Note: the PDK is modified. The flow below ran on ASAP7 with modified .lib files, in which the cells' delays, pin capacitances and power were randomly rescaled. The results are therefore not those of the original ASAP7. The other PDK files (.lef, .gds, wire RC) are unchanged.

==> src/rtl/mem_arbiter.sv <==
// mem_arbiter: two-port round-robin arbiter/sequencer for a single-ported
// data memory. Port 0 is the CPU load/store unit, port 1 the debug/DMA
// loader. Each granted request becomes one memory access cycle followed by
// a one-cycle ack carrying the registered read data.
//
// Ports:
//   clock, reset          system clock, synchronous active-high reset
//   pN_req/we/addr/wdata  request side of port N (held until pN_ack)
//   pN_ack/rdata/err      completion pulse, read data and range error
//   mwr, moe, ma, mwd     registered memory strobes, byte address, write data
//   mrd                   memory read data (combinational from ma)
//   busy                  high whenever the sequencer is not idle
//
// Build option: define MEM_ARB_RANGE_CHECK_EN to reject accesses whose word
// index (addr>>2) is >= NUM_WORDS; they skip the bus and ack with pN_err=1.
// Without it, pN_err is always 0 and every access goes to memory.

module mem_arbiter #(
  parameter int unsigned NUM_WORDS = 128
) (
  input  logic        clock,
  input  logic        reset,
  input  logic        p0_req,
  input  logic        p0_we,
  input  logic [31:0] p0_addr,
  input  logic [31:0] p0_wdata,
  output logic        p0_ack,
  output logic [31:0] p0_rdata,
  output logic        p0_err,
  input  logic        p1_req,
  input  logic        p1_we,
  input  logic [31:0] p1_addr,
  input  logic [31:0] p1_wdata,
  output logic        p1_ack,
  output logic [31:0] p1_rdata,
  output logic        p1_err,
  output logic        mwr,
  output logic        moe,
  output logic [31:0] ma,
  output logic [31:0] mwd,
  input  logic [31:0] mrd,
  output logic        busy
);

`ifdef MEM_ARB_RANGE_CHECK_EN
  localparam logic RANGE_EN = 1'b1;
`else
  localparam logic RANGE_EN = 1'b0;
`endif

  localparam logic [29:0] WORDS_W = 30'(NUM_WORDS);

  typedef enum logic [1:0] {
    IDLE,
    ACCESS,
    RESP
  } state_t;

  state_t      state_q;
  logic        last_grant_q;
  logic        winner_q;
  logic        we_q;
  logic        oor_q;
  logic [31:0] rdata_q;
  logic        p0_ack_q, p1_ack_q;
  logic        p0_err_q, p1_err_q;
  logic        mwr_q, moe_q;
  logic [31:0] ma_q, mwd_q;

  logic        grant_d;
  logic        sel_we_d;
  logic        sel_oor_d;
  logic [31:0] sel_addr_d;
  logic [31:0] sel_wdata_d;

  // Winner: the sole requester, or on a tie the port that did not win last.
  always_comb begin
    grant_d = 1'b0;
    if (p0_req && p1_req) begin
      grant_d = ~last_grant_q;
    end else begin
      grant_d = p1_req;
    end
    sel_we_d    = grant_d ? p1_we    : p0_we;
    sel_addr_d  = grant_d ? p1_addr  : p0_addr;
    sel_wdata_d = grant_d ? p1_wdata : p0_wdata;
    sel_oor_d   = RANGE_EN && (sel_addr_d[31:2] >= WORDS_W);
  end

  always_ff @(posedge clock) begin
    if (reset) begin
      state_q      <= IDLE;
      last_grant_q <= 1'b1;
      winner_q     <= 1'b0;
      we_q         <= 1'b0;
      oor_q        <= 1'b0;
      rdata_q      <= '0;
      p0_ack_q     <= 1'b0;
      p1_ack_q     <= 1'b0;
      p0_err_q     <= 1'b0;
      p1_err_q     <= 1'b0;
      mwr_q        <= 1'b0;
      moe_q        <= 1'b0;
      ma_q         <= '0;
      mwd_q        <= '0;
    end else begin
      p0_ack_q <= 1'b0;
      p1_ack_q <= 1'b0;
      p0_err_q <= 1'b0;
      p1_err_q <= 1'b0;
      unique case (state_q)
        IDLE: begin
          if (p0_req || p1_req) begin
            winner_q <= grant_d;
            we_q     <= sel_we_d;
            oor_q    <= sel_oor_d;
            // A rejected access leaves the bus fully quiet.
            mwr_q    <= sel_we_d & ~sel_oor_d;
            moe_q    <= ~sel_we_d & ~sel_oor_d;
            ma_q     <= sel_oor_d ? '0 : sel_addr_d;
            mwd_q    <= sel_oor_d ? '0 : sel_wdata_d;
            state_q  <= ACCESS;
          end
        end
        ACCESS: begin
          rdata_q <= (we_q || oor_q) ? '0 : mrd;
          mwr_q   <= 1'b0;
          moe_q   <= 1'b0;
          ma_q    <= '0;
          mwd_q   <= '0;
          // Ack/err are raised here so they are visible during RESP.
          if (winner_q) begin
            p1_ack_q <= 1'b1;
            p1_err_q <= oor_q;
          end else begin
            p0_ack_q <= 1'b1;
            p0_err_q <= oor_q;
          end
          state_q <= RESP;
        end
        RESP: begin
          last_grant_q <= winner_q;
          state_q      <= IDLE;
        end
        default: state_q <= IDLE;
      endcase
    end
  end

  assign p0_ack   = p0_ack_q;
  assign p1_ack   = p1_ack_q;
  assign p0_err   = p0_err_q;
  assign p1_err   = p1_err_q;
  assign p0_rdata = rdata_q;
  assign p1_rdata = rdata_q;
  assign mwr      = mwr_q;
  assign moe      = moe_q;
  assign ma       = ma_q;
  assign mwd      = mwd_q;
  assign busy     = (state_q != IDLE);

endmodule

==> config.mk <==
export PLATFORM = asap7
export DESIGN_NAME = mem_arbiter
export DESIGN_NICKNAME = d
export VERILOG_FILES = /design/src/rtl/mem_arbiter.sv
export SDC_FILE = /design/constraint.sdc
export NUM_CORES = 1
export LEC_CHECK = 0
export BC_NLDM_LIB_FILES = /design/modified/asap7sc7p5t_AO_RVT_FF_nldm_211120.lib /design/modified/asap7sc7p5t_INVBUF_RVT_FF_nldm_220122.lib /design/modified/asap7sc7p5t_OA_RVT_FF_nldm_211120.lib /design/modified/asap7sc7p5t_SIMPLE_RVT_FF_nldm_211120.lib /design/modified/asap7sc7p5t_SEQ_RVT_FF_nldm_220123.lib
export BUFFER_PORTS_ARGS = -buffer_cell BUFx2_ASAP7_75t_R
export CAP_MARGIN = 0
export CELL_PAD_IN_SITES_DETAIL_PLACEMENT = 0
export CELL_PAD_IN_SITES_GLOBAL_PLACEMENT = 1
export CORE_MARGIN = 1
export CORE_UTILIZATION = 38
export CORNER = BC
export CTS_BUF_LIST = BUFx8_ASAP7_75t_R BUFx16f_ASAP7_75t_R
export DETAILED_ROUTE_END_ITERATION = 12
export PLACE_DENSITY = 0.95
export RECOVER_POWER = 50
export SLEW_MARGIN = 20
export SYNTH_ARGS = -nofsm -noshare
export SYNTH_HDL_FRONTEND = slang
export SYNTH_SLANG_ARGS = --single-unit
==> constraint.sdc <==
# times in ps, capacitances in fF
create_clock -name clock -period 191 [get_ports clock]
set_input_delay 38.2 -clock clock [delete_from_list [all_inputs] [get_ports clock]]
set_output_delay 38.2 -clock clock [all_outputs]
set_load 1 [all_outputs]
==> asap7_excerpts/config.mk <==
# Some lines of asap7/config.mk
# The design's config.mk overrides what is set with ?=.
export DONT_USE_CELLS          = *x1p*_ASAP7* *xp*_ASAP7*
export DONT_USE_CELLS          += SDF* ICG*
export MIN_ROUTING_LAYER       ?= M2
export MIN_CLK_ROUTING_LAYER   ?= M4
export MAX_ROUTING_LAYER       ?= M7
==> asap7_excerpts/tech.lef <==
# Some lines of asap7/lef/asap7_tech_1x_201209.lef
LAYER M2
  TYPE ROUTING ;
  DIRECTION HORIZONTAL ;
  WIDTH 0.018 ;
  PITCH 0.045 0.036 ;
END M2
LAYER M3
  TYPE ROUTING ;
  DIRECTION VERTICAL ;
  PITCH 0.036 ;
  WIDTH 0.018 ;
END M3
LAYER M4
  TYPE ROUTING ;
  DIRECTION HORIZONTAL ;
  PITCH 0.048 ;
  WIDTH 0.024 ;
END M4
LAYER M5
  TYPE ROUTING ;
  DIRECTION VERTICAL ;
  PITCH 0.048 ;
  WIDTH 0.024 ;
END M5
LAYER M6
  TYPE ROUTING ;
  DIRECTION HORIZONTAL ;
  PITCH 0.064 ;
  WIDTH 0.032 ;
END M6
LAYER M7
  TYPE ROUTING ;
  DIRECTION VERTICAL ;
  PITCH 0.064 ;
  WIDTH 0.032 ;
  TYPE ROUTING ;
  DIRECTION VERTICAL ;
END M7
# Some lines of asap7/lef/asap7sc7p5t_28_R_1x_220121a.lef
SITE asap7sc7p5t
  CLASS CORE ;
  SIZE 0.054 BY 0.270 ;
END asap7sc7p5t
==> asap7_excerpts/setRC.tcl <==
# Some lines of asap7/setRC.tcl
# Resistance in kohm and capacitance in fF, per um of wire. Final timing uses extracted values instead.
set_layer_rc -layer M2 -resistance 4.62311E-02 -capacitance 1.84542E-01
set_layer_rc -layer M3 -resistance 3.63251E-02 -capacitance 1.53955E-01
set_layer_rc -layer M4 -resistance 2.03083E-02 -capacitance 1.89434E-01
set_layer_rc -layer M5 -resistance 1.93005E-02 -capacitance 1.71593E-01
set_layer_rc -layer M6 -resistance 1.18619E-02 -capacitance 1.76146E-01
set_layer_rc -layer M7 -resistance 1.25311E-02 -capacitance 1.47030E-01
set_wire_rc -signal -resistance 3.23151E-02 -capacitance 1.73323E-01
set_wire_rc -clock -resistance 5.13971E-02 -capacitance 1.44549E-01
==> asap7_excerpts/modified/cells.lib <==
/* modified .lib (not the original values) */
/* Excerpt of the modified library that the flow read. Cells: for some kinds of gate, the type with
   the most total area after synthesis of run 1. It also covers part of the worst setup path after
   synthesis of run 1. Delay tables are given for some arcs of that path, cut to the rows and
   columns near its slews and loads. Of an arc's conditions, only those that set its delay on the
   path are kept. Further tables are examples, with their first few index points only. All files
   have the units and conditions of the first. Everything else is left out. */
/* /design/modified/asap7sc7p5t_AO_RVT_FF_nldm_211120.lib (modified) */
library (asap7sc7p5t_AO_RVT_FF_nldm_211120) {
  delay_model : table_lookup;
  capacitive_load_unit (1,ff);
  leakage_power_unit : "1pW";
  time_unit : "1ps";
  voltage_unit : "1V";
  input_threshold_pct_fall : 50;
  input_threshold_pct_rise : 50;
  nom_voltage : 0.77;
  output_threshold_pct_fall : 50;
  output_threshold_pct_rise : 50;
  slew_lower_threshold_pct_fall : 10;
  slew_lower_threshold_pct_rise : 10;
  slew_upper_threshold_pct_fall : 90;
  slew_upper_threshold_pct_rise : 90;
  lu_table_template (delay_template_7x7_x1) {
    variable_1 : input_net_transition;
    variable_2 : total_output_net_capacitance;
  }
  power_lut_template (power_template_7x7_x1) {
    variable_1 : input_transition_time;
    variable_2 : total_output_net_capacitance;
  }
  cell (AO22x2_ASAP7_75t_R) {
    area : 0.1458;
    leakage_power () {
      value : 87.5366;
    }
    pin (Y) {
      direction : output;
      function : "(A1 * A2) + (B1 * B2)";
      timing () {
        related_pin : "A2";
        timing_sense : positive_unate;
        timing_type : combinational;
        when : "(A1 * !B1 * !B2)";
        cell_rise (delay_template_7x7_x1) {
          index_1 ("5, 10, 20");
          index_2 ("1.44, 2.88");
          values ( \
            "13.6423, 15.7163", \
            "14.8232, 16.8967", \
            "17.165, 19.1974" \
          );
        }
      }
      internal_power () {
        related_pin : "B2";
        when : "(!A1 * !A2 * B1)";
        rise_power (power_template_7x7_x1) {
          index_1 ("5, 10, 20");
          index_2 ("1.44, 2.88, 5.76");
          values ( \
            "0.158027, 0.164838, 0.17276", \
            "0.153028, 0.15944, 0.16752", \
            "0.149342, 0.153801, 0.160891" \
          );
        }
      }
    }
    pin (A1) {
      direction : input;
      capacitance : 0.578431;
    }
    pin (A2) {
      direction : input;
      capacitance : 0.628667;
    }
    pin (B1) {
      direction : input;
      capacitance : 0.615475;
    }
    pin (B2) {
      direction : input;
      capacitance : 0.655254;
    }
  }
}
/* /design/modified/asap7sc7p5t_INVBUF_RVT_FF_nldm_220122.lib (modified) */
library (asap7sc7p5t_INVBUF_RVT_FF_nldm_211120) {
  lu_table_template (delay_template_7x7_x1) {
    variable_1 : input_net_transition;
    variable_2 : total_output_net_capacitance;
  }
  cell (BUFx2_ASAP7_75t_R) {
    area : 0.0729;
    leakage_power () {
      value : 74.8016;
    }
    pin (Y) {
      direction : output;
      function : "A";
    }
    pin (A) {
      direction : input;
      capacitance : 0.444322;
    }
  }
  cell (BUFx3_ASAP7_75t_R) {
    area : 0.08748;
    pin (Y) {
      direction : output;
      function : "A";
      timing () {
        related_pin : "A";
        timing_sense : positive_unate;
        timing_type : combinational;
        cell_rise (delay_template_7x7_x1) {
          index_1 ("5, 10");
          index_2 ("2.88, 5.76, 11.52");
          values ( \
            "10.882, 13.2582, 17.6162", \
            "12.1176, 14.4848, 18.8366" \
          );
        }
      }
    }
    pin (A) {
      direction : input;
      capacitance : 0.534005;
    }
  }
  cell (INVx1_ASAP7_75t_R) {
    area : 0.04374;
    leakage_power () {
      value : 39.7918;
    }
    pin (Y) {
      direction : output;
      function : "!A";
    }
    pin (A) {
      direction : input;
      capacitance : 0.526461;
    }
  }
  cell (INVx3_ASAP7_75t_R) {
    area : 0.0729;
    pin (Y) {
      direction : output;
      function : "!A";
      timing () {
        related_pin : "A";
        timing_sense : negative_unate;
        timing_type : combinational;
        cell_fall (delay_template_7x7_x1) {
          index_1 ("20, 40, 80");
          index_2 ("1.44, 2.88, 5.76");
          values ( \
            "6.42221, 8.73125, 12.2636", \
            "7.96844, 10.9992, 15.7546", \
            "9.71144, 13.7547, 20.1222" \
          );
        }
      }
    }
    pin (A) {
      direction : input;
      capacitance : 1.50878;
    }
  }
}
/* /design/modified/asap7sc7p5t_OA_RVT_FF_nldm_211120.lib (modified) */
library (asap7sc7p5t_OA_RVT_FF_nldm_211120) {
  lu_table_template (delay_template_7x7_x1) {
    variable_1 : input_net_transition;
    variable_2 : total_output_net_capacitance;
  }
  power_lut_template (power_template_7x7_x1) {
    variable_1 : input_transition_time;
    variable_2 : total_output_net_capacitance;
  }
  cell (OA211x2_ASAP7_75t_R) {
    area : 0.11664;
    leakage_power () {
      value : 78.0077;
    }
    pin (Y) {
      direction : output;
      function : "(A1 * B * C) + (A2 * B * C)";
      internal_power () {
        related_pin : "C";
        when : "(!A1 * A2 * B)";
        rise_power (power_template_7x7_x1) {
          index_1 ("5, 10, 20");
          index_2 ("1.44, 2.88");
          values ( \
            "0.195916, 0.201037", \
            "0.194099, 0.199047", \
            "0.191844, 0.196024" \
          );
        }
      }
    }
    pin (A1) {
      direction : input;
      capacitance : 0.557401;
    }
    pin (A2) {
      direction : input;
      capacitance : 0.587532;
    }
    pin (B) {
      direction : input;
      capacitance : 0.450128;
    }
    pin (C) {
      direction : input;
      capacitance : 0.460679;
    }
  }
  cell (OA21x2_ASAP7_75t_R) {
    area : 0.10206;
    pin (Y) {
      direction : output;
      function : "(A1 * B) + (A2 * B)";
      timing () {
        related_pin : "A1";
        timing_sense : positive_unate;
        timing_type : combinational;
        cell_fall (delay_template_7x7_x1) {
          index_1 ("10, 20, 40");
          index_2 ("1.44, 2.88, 5.76");
          values ( \
            "19.3195, 21.9736, 26.3826", \
            "21.6725, 24.3184, 28.6952", \
            "25.3921, 28.1239, 32.6387" \
          );
        }
      }
    }
    pin (A1) {
      direction : input;
      capacitance : 0.636908;
    }
    pin (A2) {
      direction : input;
      capacitance : 0.667945;
    }
    pin (B) {
      direction : input;
      capacitance : 0.655411;
    }
  }
}
/* /design/modified/asap7sc7p5t_SIMPLE_RVT_FF_nldm_211120.lib (modified) */
library (asap7sc7p5t_SIMPLE_RVT_FF_nldm_250407) {
  lu_table_template (delay_template_7x7) {
    variable_1 : input_net_transition;
    variable_2 : total_output_net_capacitance;
  }
  cell (AND2x2_ASAP7_75t_R) {
    area : 0.08748;
    cell_leakage_power : 93.2173;
    leakage_power () {
      value : 93.2173;
    }
    pin (Y) {
      direction : output;
      function : "(A * B)";
      timing () {
        related_pin : "A";
        timing_sense : positive_unate;
        timing_type : combinational;
        cell_rise (delay_template_7x7) {
          index_1 ("5, 10, 20");
          index_2 ("1.44, 2.88, 5.76");
          values ( \
            "10.1153, 11.8473, 14.8351", \
            "10.7904, 12.5208, 15.5046", \
            "11.9954, 13.7349, 16.7276" \
          );
        }
      }
    }
    pin (A) {
      direction : input;
      capacitance : 0.401524;
    }
    pin (B) {
      direction : input;
      capacitance : 0.409678;
    }
  }
  cell (NAND2x2_ASAP7_75t_R) {
    area : 0.1458;
    cell_leakage_power : 173.796;
    leakage_power () {
      value : 173.796;
    }
    pin (Y) {
      direction : output;
      function : "(!A) + (!B)";
      timing () {
        related_pin : "A";
        timing_sense : negative_unate;
        timing_type : combinational;
        cell_rise (delay_template_7x7) {
          index_1 ("5, 10");
          index_2 ("1.44, 2.88");
          values ( \
            "5.54561, 6.99831", \
            "6.73101, 8.19252" \
          );
        }
      }
    }
    pin (A) {
      direction : input;
      capacitance : 2.05711;
    }
    pin (B) {
      direction : input;
      capacitance : 2.17732;
    }
  }
  cell (NOR2x1_ASAP7_75t_R) {
    area : 0.08748;
    cell_leakage_power : 49.084;
    leakage_power () {
      value : 49.084;
    }
    pin (Y) {
      direction : output;
      function : "(!A * !B)";
      timing () {
        related_pin : "B";
        timing_sense : negative_unate;
        timing_type : combinational;
        cell_rise (delay_template_7x7) {
          index_1 ("10, 20, 40");
          index_2 ("1.44, 2.88, 5.76");
          values ( \
            "6.12956, 8.6097, 13.4564", \
            "7.73663, 10.6395, 15.5102", \
            "9.81877, 13.6091, 19.5586" \
          );
        }
      }
    }
    pin (A) {
      direction : input;
      capacitance : 1.02407;
    }
    pin (B) {
      direction : input;
      capacitance : 1.03794;
    }
  }
  cell (OR2x2_ASAP7_75t_R) {
    area : 0.08748;
    cell_leakage_power : 68.3514;
    leakage_power () {
      value : 68.3514;
    }
    pin (Y) {
      direction : output;
      function : "(A) + (B)";
      timing () {
        related_pin : "A";
        timing_sense : positive_unate;
        timing_type : combinational;
        cell_rise (delay_template_7x7) {
          index_1 ("5, 10, 20");
          index_2 ("1.44, 2.88, 5.76");
          values ( \
            "10.1414, 11.8137, 14.7617", \
            "11.2495, 12.9175, 15.8709", \
            "13.338, 15.0059, 17.9515" \
          );
        }
      }
    }
    pin (A) {
      direction : input;
      capacitance : 0.43633;
    }
    pin (B) {
      direction : input;
      capacitance : 0.434752;
    }
  }
  cell (TIELOx1_ASAP7_75t_R) {
    area : 0.04374;
    cell_leakage_power : 1.86036;
    leakage_power () {
      value : 1.86036;
    }
    pin (L) {
      direction : output;
      function : "0";
    }
  }
}
/* /design/modified/asap7sc7p5t_SEQ_RVT_FF_nldm_220123.lib (modified) */
library (asap7sc7p5t_SEQ_RVT_FF_nldm_220123) {
  lu_table_template (delay_template_7x7) {
    variable_1 : input_net_transition;
    variable_2 : total_output_net_capacitance;
  }
  power_lut_template (passive_power_template_7x1) {
    variable_1 : input_transition_time;
  }
  cell (DFFHQNx1_ASAP7_75t_R) {
    area : 0.2916;
    leakage_power () {
      value : 117.544;
    }
    pin (QN) {
      direction : output;
      function : "IQN";
      timing () {
        related_pin : "CLK";
        timing_sense : non_unate;
        timing_type : rising_edge;
        cell_rise (delay_template_7x7) {
          index_1 ("5, 10, 20");
          index_2 ("2.88, 5.76");
          values ( \
            "38.7049, 47.001", \
            "40.1057, 48.4205", \
            "42.4703, 50.7678" \
          );
        }
      }
    }
    pin (CLK) {
      direction : input;
      capacitance : 0.553331;
      internal_power () {
        when : "(!D * !QN)";
        fall_power (passive_power_template_7x1) {
          index_1 ("5, 10, 20");
          values ( \
            "0.386867, 0.383744, 0.380965" \
          );
        }
      }
    }
    pin (D) {
      direction : input;
      capacitance : 0.658631;
    }
    ff (IQN,IQNN) {
      clocked_on : "CLK";
      next_state : "!D";
    }
  }
}
(results with the modified .lib)
# Use of the excerpt's cells after synthesis of run 1
synth_cell_usage:
  columns: ["cell", "count", "area_um2"]
  rows:
  - ["DFFHQNx1", 105, 30.618]
  - ["OA211x2", 65, 7.582]
  - ["AO22x2", 50, 7.290]
  - ["INVx1", 103, 4.505]
  - ["BUFx2", 53, 3.864]
  - ["BUFx3", 9, 0.787]
  - ["OA21x2", 3, 0.306]
  - ["NOR2x1", 3, 0.262]
  - ["AND2x2", 2, 0.175]
  - ["NAND2x2", 1, 0.146]
  - ["OR2x2", 1, 0.087]
  - ["INVx3", 1, 0.073]
  - ["TIELOx1", 1, 0.044]
  - ["other types (16)", 151, 17.234]
  - ["total", 548, 72.973]

# Slew, load and delay along the worst setup path after synthesis of run 1
# No wires, ideal clock.
synth_path_start:
  kind: "reg2reg"
  launch_clock_arrival_ps: 0.0
synth_arcs:
  columns: ["cell", "arc", "edges", "input_transition_ps", "output_load_fF", "arc_delay_ps"]
  rows:
  - ["DFFHQNx1", "CLK->QN", "rise->rise", 0.0, 3.68, 39.6]
  - ["INVx3", "A->Y", "rise->fall", 27.6, 3.77, 10.8]
  - ["OA21x2", "A1->Y", "fall->fall", 13.2, 2.07, 21.2]
  - ["NOR2x1", "B->Y", "fall->rise", 10.4, 1.47, 6.2]
  - ["BUFx6f", "A->Y", "rise->rise", 8.4, 5.53, 11.3]
  - ["BUFx3", "A->Y", "rise->rise", 7.3, 6.21, 14.2]
  - ["AO22x2", "A2->Y", "rise->rise", 12.7, 0.66, 14.3]
synth_capture:
  t_arrival_ps: 117.7
  required_ps: 177.4
  path_slack_ps: 59.7

(results with the modified .lib)
==> run metrics, run 1 <==
Synth cell types=29; drt wl/cell=2.14 um; Post-CTS Hold Buffers=0; Die W=between 15 and 20 um; CTS-repair resized insts=0; crit path DAT=approximately 180 ps; CP max-delay cell=DFFHQNx1; Worst Tran Pin Value=79.2 ps; DRT Pass-1 Iters=4; Vias per Instance=roughly 6.8; Top Ports=about 300; RSZ-0062 raised after global routing=no; family with the most delay on the worst path=compound AO/OA/AOI/OAI gates; Inserted Clock Buffers=9; clk root buf=BUFx8; HP Class=primary input to register; H-tree depth=3; Remaining DRCs=0; number of DRC markers in iteration 0=~190; Placed Instances=between 800 and 900; Slew Limit Fails=0; Final ANT Viol Nets=0; die area=roughly 250 um^2; synthesized instance count=~550; Fmax=6630 MHz; dpl hpwl=1.43 mm; status=finished clean; number of global-route vias before repair=approximately 5700; hold path start=mrd[30]; Required @ worst endpoint=221 ps; fin crit period=around 150 ps; Setup Viol. Count Final=0; fin nets=around 950; Rows=between 50 and 60; Layout area overhead=28.4%; ratio of cells with drive above 1 in the final layout=around 58%; CP Capture Type=register; largest net degree at the start of global routing=48; max incr delay on CP=just under 40 ps; gpl congestion=between 0.5 and 0.6; CTS Buffer Depth=2; Mapped Area=roughly 73 um^2; core area=approximately 190 um^2; wirelength, routed=around 1.9 mm; crit share post-route=about 80%; clk_skew=between 2 and 2.5 ps; maximum vdd drop=about 0.0047 V; pwr dens=roughly 16000 mW/mm^2; Vias=around 6100; synth warn=1; Crit Path Max Fanout=41; Setup TNS Final=0 ps; Port Buf Inserts=298; reg2reg start=last_grant_q$_SDFFE_PP1P_; ant diodes=0; Chip Height=between 15 and 20 um; final hold violations=0; FF+latch count, synth=approximately 110; sequential fraction of the synthesis area=between 40% and 50%; crit-path cells=BUFx3 > OA211x2 > AO21x1 > AO22x2; syn_area_per_cell=0.133 um^2; max_cap viols=0; CP startpoint kind=register; Tot Pwr=roughly 1.5 mW; Leakage=approximately 45 nW; WHS=approximately 14 ps; Clock transition at path regs=~15 ps; GRT Resource Usage Total=between 8 and 9%; critical path class=register to register; global-route wire length before repair=between 2 and 3 mm; postcts setup bufs=0; CTS tree=built; initial core utilization=approximately two fifths; Slew HR=between 70 and 80%; post-route insts no fill=895; GR Overflow Total=0; Skew-Pair Late Insertion Delay=approximately 33 ps; worst path bufs/invs=1; number of clock sinks=approximately 110; beginning of the critical path=last_grant_q$_SDFFE_PP1P_
[sequential cells by signal, summed over array words and instances (netlist names)]
register      cells
last_grant_q      1
ma               32
moe               1
mwd              32
mwr               1
p0_ack            1
p0_rdata         32
p1_ack            1
state_q           2
we_q              1
winner_q          1
[report_power, final]
part,total (mW),leakage (nW),internal [mW],switching (mW)
combinational,0.404,29.1,0.199,0.204
clock,0.575,2.22,0.248,0.326
sequential,0.504,13.3,0.488,0.0159
[synthesized netlist by cell type]
cell type  instances  area share [%]
AOI21x1            1            0.16
BUFx3              9             1.1
BUFx12f            7             2.5
INVx3              1            0.10
OR2x2              1            0.12
BUFx4f             7             1.1
DFFHQNx1         105              42
OA211x2           65              10
AO32x1            32             5.1
AOI211x1           2            0.48
OAI21x1            2            0.32
AO22x1            15             2.7
AND3x1             1            0.12
INVx2              1           0.080
OA21x2             3            0.42
AO21x2             1            0.14
INVx4              1            0.12
NOR2x2             1            0.20
NAND2x1            1            0.12
NOR2x1             3            0.36
BUFx2             53             5.3
TIELOx1            1           0.060
OR3x1              1            0.12
AND2x2             2            0.24
NAND2x2            1            0.20
BUFx6f            12             2.4
AO21x1            66             7.9
INVx1            103             6.2
AO22x2            50              10
[area by class of cell]
class / count / area [um^2]
Clock buffer: 10 / 1.90
Clock inverter: 6 / 1.33
Fill cell: 1006 / 96.7
Inverter: 106 / 4.69
Multi-Input combinational cell: 248 / 28.5
Sequential cell: 105 / 30.6
Tap cell: 102 / 2.97
Tie cell: 2 / 0.0875
Timing Repair Buffer: 316 / 23.6
[per-stage QoR]
step	area, um^2	utilization (%)	setup WS, ps
2_1_floorplan	73.0	-	59.7
3_3_place_gp	90.5	47.6	28.0
3_5_place_dp	90.5	47.6	27.2
4_1_cts	93.7	49.2	41.9
5_1_grt	93.7	49.2	37.5
6_report	93.7	49.2	40.2
[kinds of logic after synthesis]
group / Yosys count / synth area share (%)
DFF: 105 / 42.0
AOI/OAI and AO/OA: 237 / 37.6
other: 1 / 0.0599
buffers and inverters: 194 / 18.9
and+or+nand+nor: 11 / 1.48
[layout by cell type (no fill, tap or decap)]
cell type / n
AND2x2: 2
AND3x1: 1
AO21x1: 67
AO22x1: 15
AO22x2: 50
AO32x1: 32
AOI211x1: 2
AOI21x1: 1
BUFx16f: 1
BUFx2: 300
BUFx3: 11
BUFx6f: 5
BUFx8: 9
CKINVDCx10: 1
CKINVDCx5p33: 1
CKINVDCx6p67: 1
DFFHQNx1: 105
INVx1: 104
INVx2: 1
INVx3: 1
INVx4: 1
INVx6: 2
NAND2x1: 1
NAND2x2: 1
NOR2x1: 3
NOR2x2: 1
OA211x2: 65
OA21x2: 3
OAI21x1: 2
OR2x2: 1
OR3x1: 1
TIELOx1: 2
[final timing paths]
kind / cells after the start / to / slack, ps
setup reg to reg: 4 / ma[24]$_SDFFE_PP0P_ / 40
setup / recovery: 4 / ma[24]$_SDFFE_PP0P_ / 40
hold / removal: 2 / p0_rdata[30]$_SDFFE_PP0P_ / 14
hold reg to reg: 1 / p0_ack$_SDFF_PP0_ / 28
[layer usage]
layer  global-route usage (%)  vias up  wire (um)
M2                       18.0     3048        630
M4                       4.53      191        276
M1                          -     2365          -
M3                       15.7      515        811
M7                          0        -          0
M6                          0        0          0
M5                       5.37        0        199
No activity file was read; power rests on OpenSTA's default activity.
==> inputs of run 2 (changes only) <==
CORE_UTILIZATION = 31   (was 38)
PLACE_DENSITY = 0.88   (was 0.95)
clock period = 135 ps   (was 191 ps; I/O delays follow)
(results with the modified .lib)
==> run metrics, run 2 (same netlist as run 1, synthesis figures left out) <==
Remaining DRCs=0; CTS Buffer Depth=2; pre-CTS setup slack=-0.780 ps; max incr delay on CP=45 ps; max_cap viols=0; Skew-Pair Late Insertion Delay=roughly 34 ps; global-route wire length before repair=2.92 mm; Chip Height=roughly 17 um; Port Buf Inserts=a little under 300; most frequent cells in the layout=BUFx2 (304), INVx1 (104), DFFHQNx1 (104), AO21x1 (66), OA211x2 (65); crit path DAT=approximately 160 ps; clk root buf=BUFx8; Slew Limit Fails=0; Clock transition at path regs=15 ps; Layout area overhead=32.7%; slack of the critical path=between 2 and 3 ps; gpl congestion=approximately 0.55; Required @ worst endpoint=between 150 and 200 ps; initial core utilization=31.6%; Top Ports=~300; GRT Resource Usage Total=between 7 and 8%; fin nets=around 1000; CP startpoint kind=register; post-route insts no fill=around 930; Slew HR=88.0%; area occupied by multi-input gates=approximately 29 um^2; die area=approximately 300 um^2; Design Area, Final=around 97 um^2; Leakage=47.0 nW; dpl hpwl=roughly 1.6 mm; Final ANT Viol Nets=0; H-tree depth=3; core area=roughly 230 um^2; ratio of cells with drive above 1 in the final layout=roughly 59%; CTS tree=built; status=finished clean; placed instance area=92.8 um^2; number of DRC markers in iteration 0=between 100 and 150; worst path bufs/invs=1; Setup Viol. Count Final=0; crit share post-route=about 98%; RSZ-0062 raised after global routing=yes; Fmax=7550 MHz; family with the most delay on the worst path=compound AO/OA/AOI/OAI gates; M2 WL=about 720 um; largest net degree at the start of global routing=33; CP max-delay cell=DFFHQNx2; # fillers=~1200; drt wl/cell=approximately 2.1 um; number of clock sinks=between 100 and 150; pwr dens=~23000 mW/mm^2; M4 WL=roughly 250 um; GR Overflow Total=0; Die W=17.3 um; number of global-route vias before repair=between 5000 and 6000; Tot Pwr=around 2.2 mW; ant diodes=0; routed length on M3=slightly above 800 um; CP Capture Type=register; maximum vdd drop=0.00523 V; Rows=between 50 and 60; Worst Tran Pin Value=38.2 ps; Vias per Instance=approximately 6.5; wirelength, routed=roughly 2.0 mm; Inserted Clock Buffers=9; Vias=between 6000 and 7000; critical path class=register to register; final hold violations=0; DRT Pass-1 Iters=4; fin crit period=132 ps; storage element area=a little over 30 um^2; crit-path cells=BUFx6f > OA211x2 > AO21x1 > AO22x2; Placed Instances=905; Crit Path Max Fanout=25; HP Class=primary input to register; most common cell after layout, fill and taps aside=BUFx2; clk_skew=3.17 ps
==> run 2: area by class of cell <==
| class | instances | area share [%] |
|---|---|---|
| multi-input cells | 248 | 29.5 |
| inverters | 106 | 4.85 |
| tie cells | 2 | 0.0904 |
| clock inverters | 4 | 1.17 |
| well taps | 112 | 3.37 |
| repair buffers | 337 | 26.8 |
| clock buffers | 12 | 2.62 |
| flip-flops and latches | 105 | 31.6 |
==> run 2: worst paths after layout <==
check | endpoint | from | cells past startpoint | slack (ps)
setup reg to reg | ma[23]$_SDFFE_PP0P_ | last_grant_q$_SDFFE_PP1P_ | 4 | 3
hold reg to reg | p0_ack$_SDFF_PP0_ | winner_q$_SDFFE_PP0P_ | 1 | 32
setup / recovery | ma[23]$_SDFFE_PP0P_ | last_grant_q$_SDFFE_PP1P_ | 4 | 3
hold / removal | p0_rdata[29]$_SDFFE_PP0P_ | mrd[29] | 2 | 3
==> run 2: routing by layer <==
metal,GRT usage (%),part of all wire (%),up-vias
M7,0,0,-
M6,0,0,0
M5,4.23,8.0,0
M4,3.68,13,177
M3,13.3,42,468
M2,16.6,37,2998
M1,-,-,2407
==> run 2: repair_timing <==
action                                  4_1_cts  5_1_grt
endpoints found under the setup margin        0       15
setup buffers                                 0        1
resized for setup                             0        1
hold buffers                                  0        4
endpoints found under the hold margin         0        4
==> run 2: metrics by stage <==
stage | TNS, ps | utilization, % | hold WS [ps]
2_1_floorplan | 0 | - | 30.6
3_3_place_gp | -47.2 | 40.2 | 31.3
3_5_place_dp | -9.08 | 40.2 | 31.6
4_1_cts | 0 | 41.8 | 2.30
5_1_grt | -3.05 | 41.9 | 0.368
6_report | 0 | 41.9 | 2.55
==> run 2: power by group <==
part           leakage (nW)  total [mW]  switching [mW]  internal, mW
combinational          31.1       0.601           0.295         0.306
sequential             13.3       0.712          0.0218         0.690
clock                  2.59       0.919           0.460         0.459
==> inputs of run 3 (changes only) <==
SETUP_SLACK_MARGIN = 20.0   (was default)
(results with the modified .lib)
==> run metrics, run 3 (same netlist as run 1, synthesis figures left out) <==
Skew-Pair Late Insertion Delay=between 30 and 40 ps; routed length on M3=approximately 950 um; CTS Buffer Depth=2; Post-CTS Hold Buffers=0; Fmax=about 7700 MHz; Remaining DRCs=0; number of global-route vias before repair=between 6000 and 7000; Vias=approximately 6700; Slew Limit Fails=0; GRT Resource Usage Total=under 10%; number of clock sinks=around 110; critical path class=register to register; Required @ worst endpoint=between 150 and 200 ps; Design Area, Final=approximately 110 um^2; die area=301 um^2; M2 WL=about 770 um; final hold violations=0; CTS tree=built; dpl hpwl=between 1.5 and 2 mm; r2r worst-path depth=5; Vias per Instance=6.50; maximum vdd drop=slightly above 0.006 V; gpl congestion=0.538; GR Overflow Total=0; fin nets=1086; Setup Viol. Count Final=0; status=finished clean; Final ANT Viol Nets=0; Crit Path Max Fanout=12; ant diodes=0; pwr dens=approximately 21000 mW/mm^2; Inserted Clock Buffers=9; crit share post-route=about 97%; max_cap viols=0; clk root buf=BUFx8; largest net degree at the start of global routing=27; CP Capture Type=register; Clock transition at path regs=roughly 15 ps; Worst Tran Pin Value=44.1 ps; Top Ports=approximately 300; Leakage=59.2 nW; clk_skew=approximately 3.1 ps; most common cell after layout, fill and taps aside=BUFx2; wirelength, routed=2.18 mm; Die W=17.3 um; DRT Pass-1 Iters=4; Rows=56; fin crit period=~130 ps; ratio of cells with drive above 1 in the final layout=between 60% and 70%; crit path DAT=163 ps; # fillers=1206; global-route wire length before repair=around 3.1 mm; M4 WL=a little over 300 um; drt wl/cell=between 2 and 2.5 um; most frequent cells in the layout=BUFx2 (220), BUFx3 (197), DFFHQNx1 (104), INVx1 (73), AO21x1 (66); Port Buf Inserts=between 200 and 300; RSZ-0062 raised after global routing=yes; Layout area overhead=50.4%; placed instance area=between 90 and 100 um^2; HP Class=primary input to register; Slew HR=between 80% and 90%; CP startpoint kind=register; initial core utilization=31.6%; Chip Height=between 15 and 20 um; number of DRC markers in iteration 0=slightly above 100; core area=~230 um^2; WHS=2.81 ps; H-tree depth=3; hold path cells=2; Setup TNS Final=0 ps
## run 3: changes by cell type in the layout (fill, tap and decap cells not counted), sizes merged
cell,change
BUF,+108
CKINVDC,+3
## run 3: final timing paths
| path | start | endpoint | slack (ps) |
|---|---|---|---|
| worst max-delay path | last_grant_q$_SDFFE_PP1P_ | ma[25]$_SDFFE_PP0P_ | 5 |
| worst max register to register | last_grant_q$_SDFFE_PP1P_ | ma[25]$_SDFFE_PP0P_ | 5 |
| worst min register to register | winner_q$_SDFFE_PP0P_ | p0_ack$_SDFF_PP0_ | 32 |
| worst min-delay path | mrd[1] | p0_rdata[1]$_SDFFE_PP0P_ | 3 |
## run 3: layer usage
| metal | track usage [%] | share of wire [%] | vias to the layer above |
|---|---|---|---|
| M7 | 0 | 0 | - |
| M6 | 0 | 0 | 0 |
| M5 | 3.66 | 6.7 | 2 |
| M4 | 4.40 | 14 | 163 |
| M3 | 14.3 | 44 | 567 |
| M2 | 17.1 | 36 | 3383 |
| M1 | - | - | 2629 |
## run 3: worst max-delay path: stages (launching register included)
cell	delay, ps
DFFHQNx2	38
BUFx6f	14
BUFx4	21
OA211x2	26
AO21x1	13
AO22x2	14
## run 3: final cells by class
cell class,count,area [um^2],area share (%)
clock inverters,7,2.11,1.93
flip-flops and latches,105,30.6,27.9
well taps,112,3.27,2.98
repair buffers,448,38.3,34.9
clock buffers,9,1.57,1.44
tie cells,2,0.0875,0.0797
inverters,106,5.16,4.70
multi-input cells,248,28.6,26.1
## run 3: power by group
part / leakage [nW] / switching (mW) / internal [mW]
clock: 2.16 / 0.484 / 0.302
sequential: 13.3 / 0.0255 / 0.690
combinational: 43.7 / 0.331 / 0.438
total: 59.2 / 0.841 / 1.43
## run 3: through the flow
| stage | utilization [%] | total power, mW | std cells | setup slack (ps) |
|---|---|---|---|---|
| finish | 47.5 | 2.27 | 1037 | 4.62 |
| detailed placement | 40.5 | 1.34 | 912 | 1.98 |
| global placement | 40.5 | 1.34 | 912 | 2.83 |
| floorplan | - | 1.14 | 549 | 5.99 |
| global route | 47.5 | 2.36 | 1037 | 3.15 |
| CTS | 44.9 | 2.21 | 980 | 7.90 |
## run 3: timing repair
item | 4_1_cts | 5_1_grt
gates cloned | 4 | 5
resized for setup | 108 | 114
setup endpoints to repair | 205 | 232
pin swaps | 14 | 51
setup buffers | 48 | 52
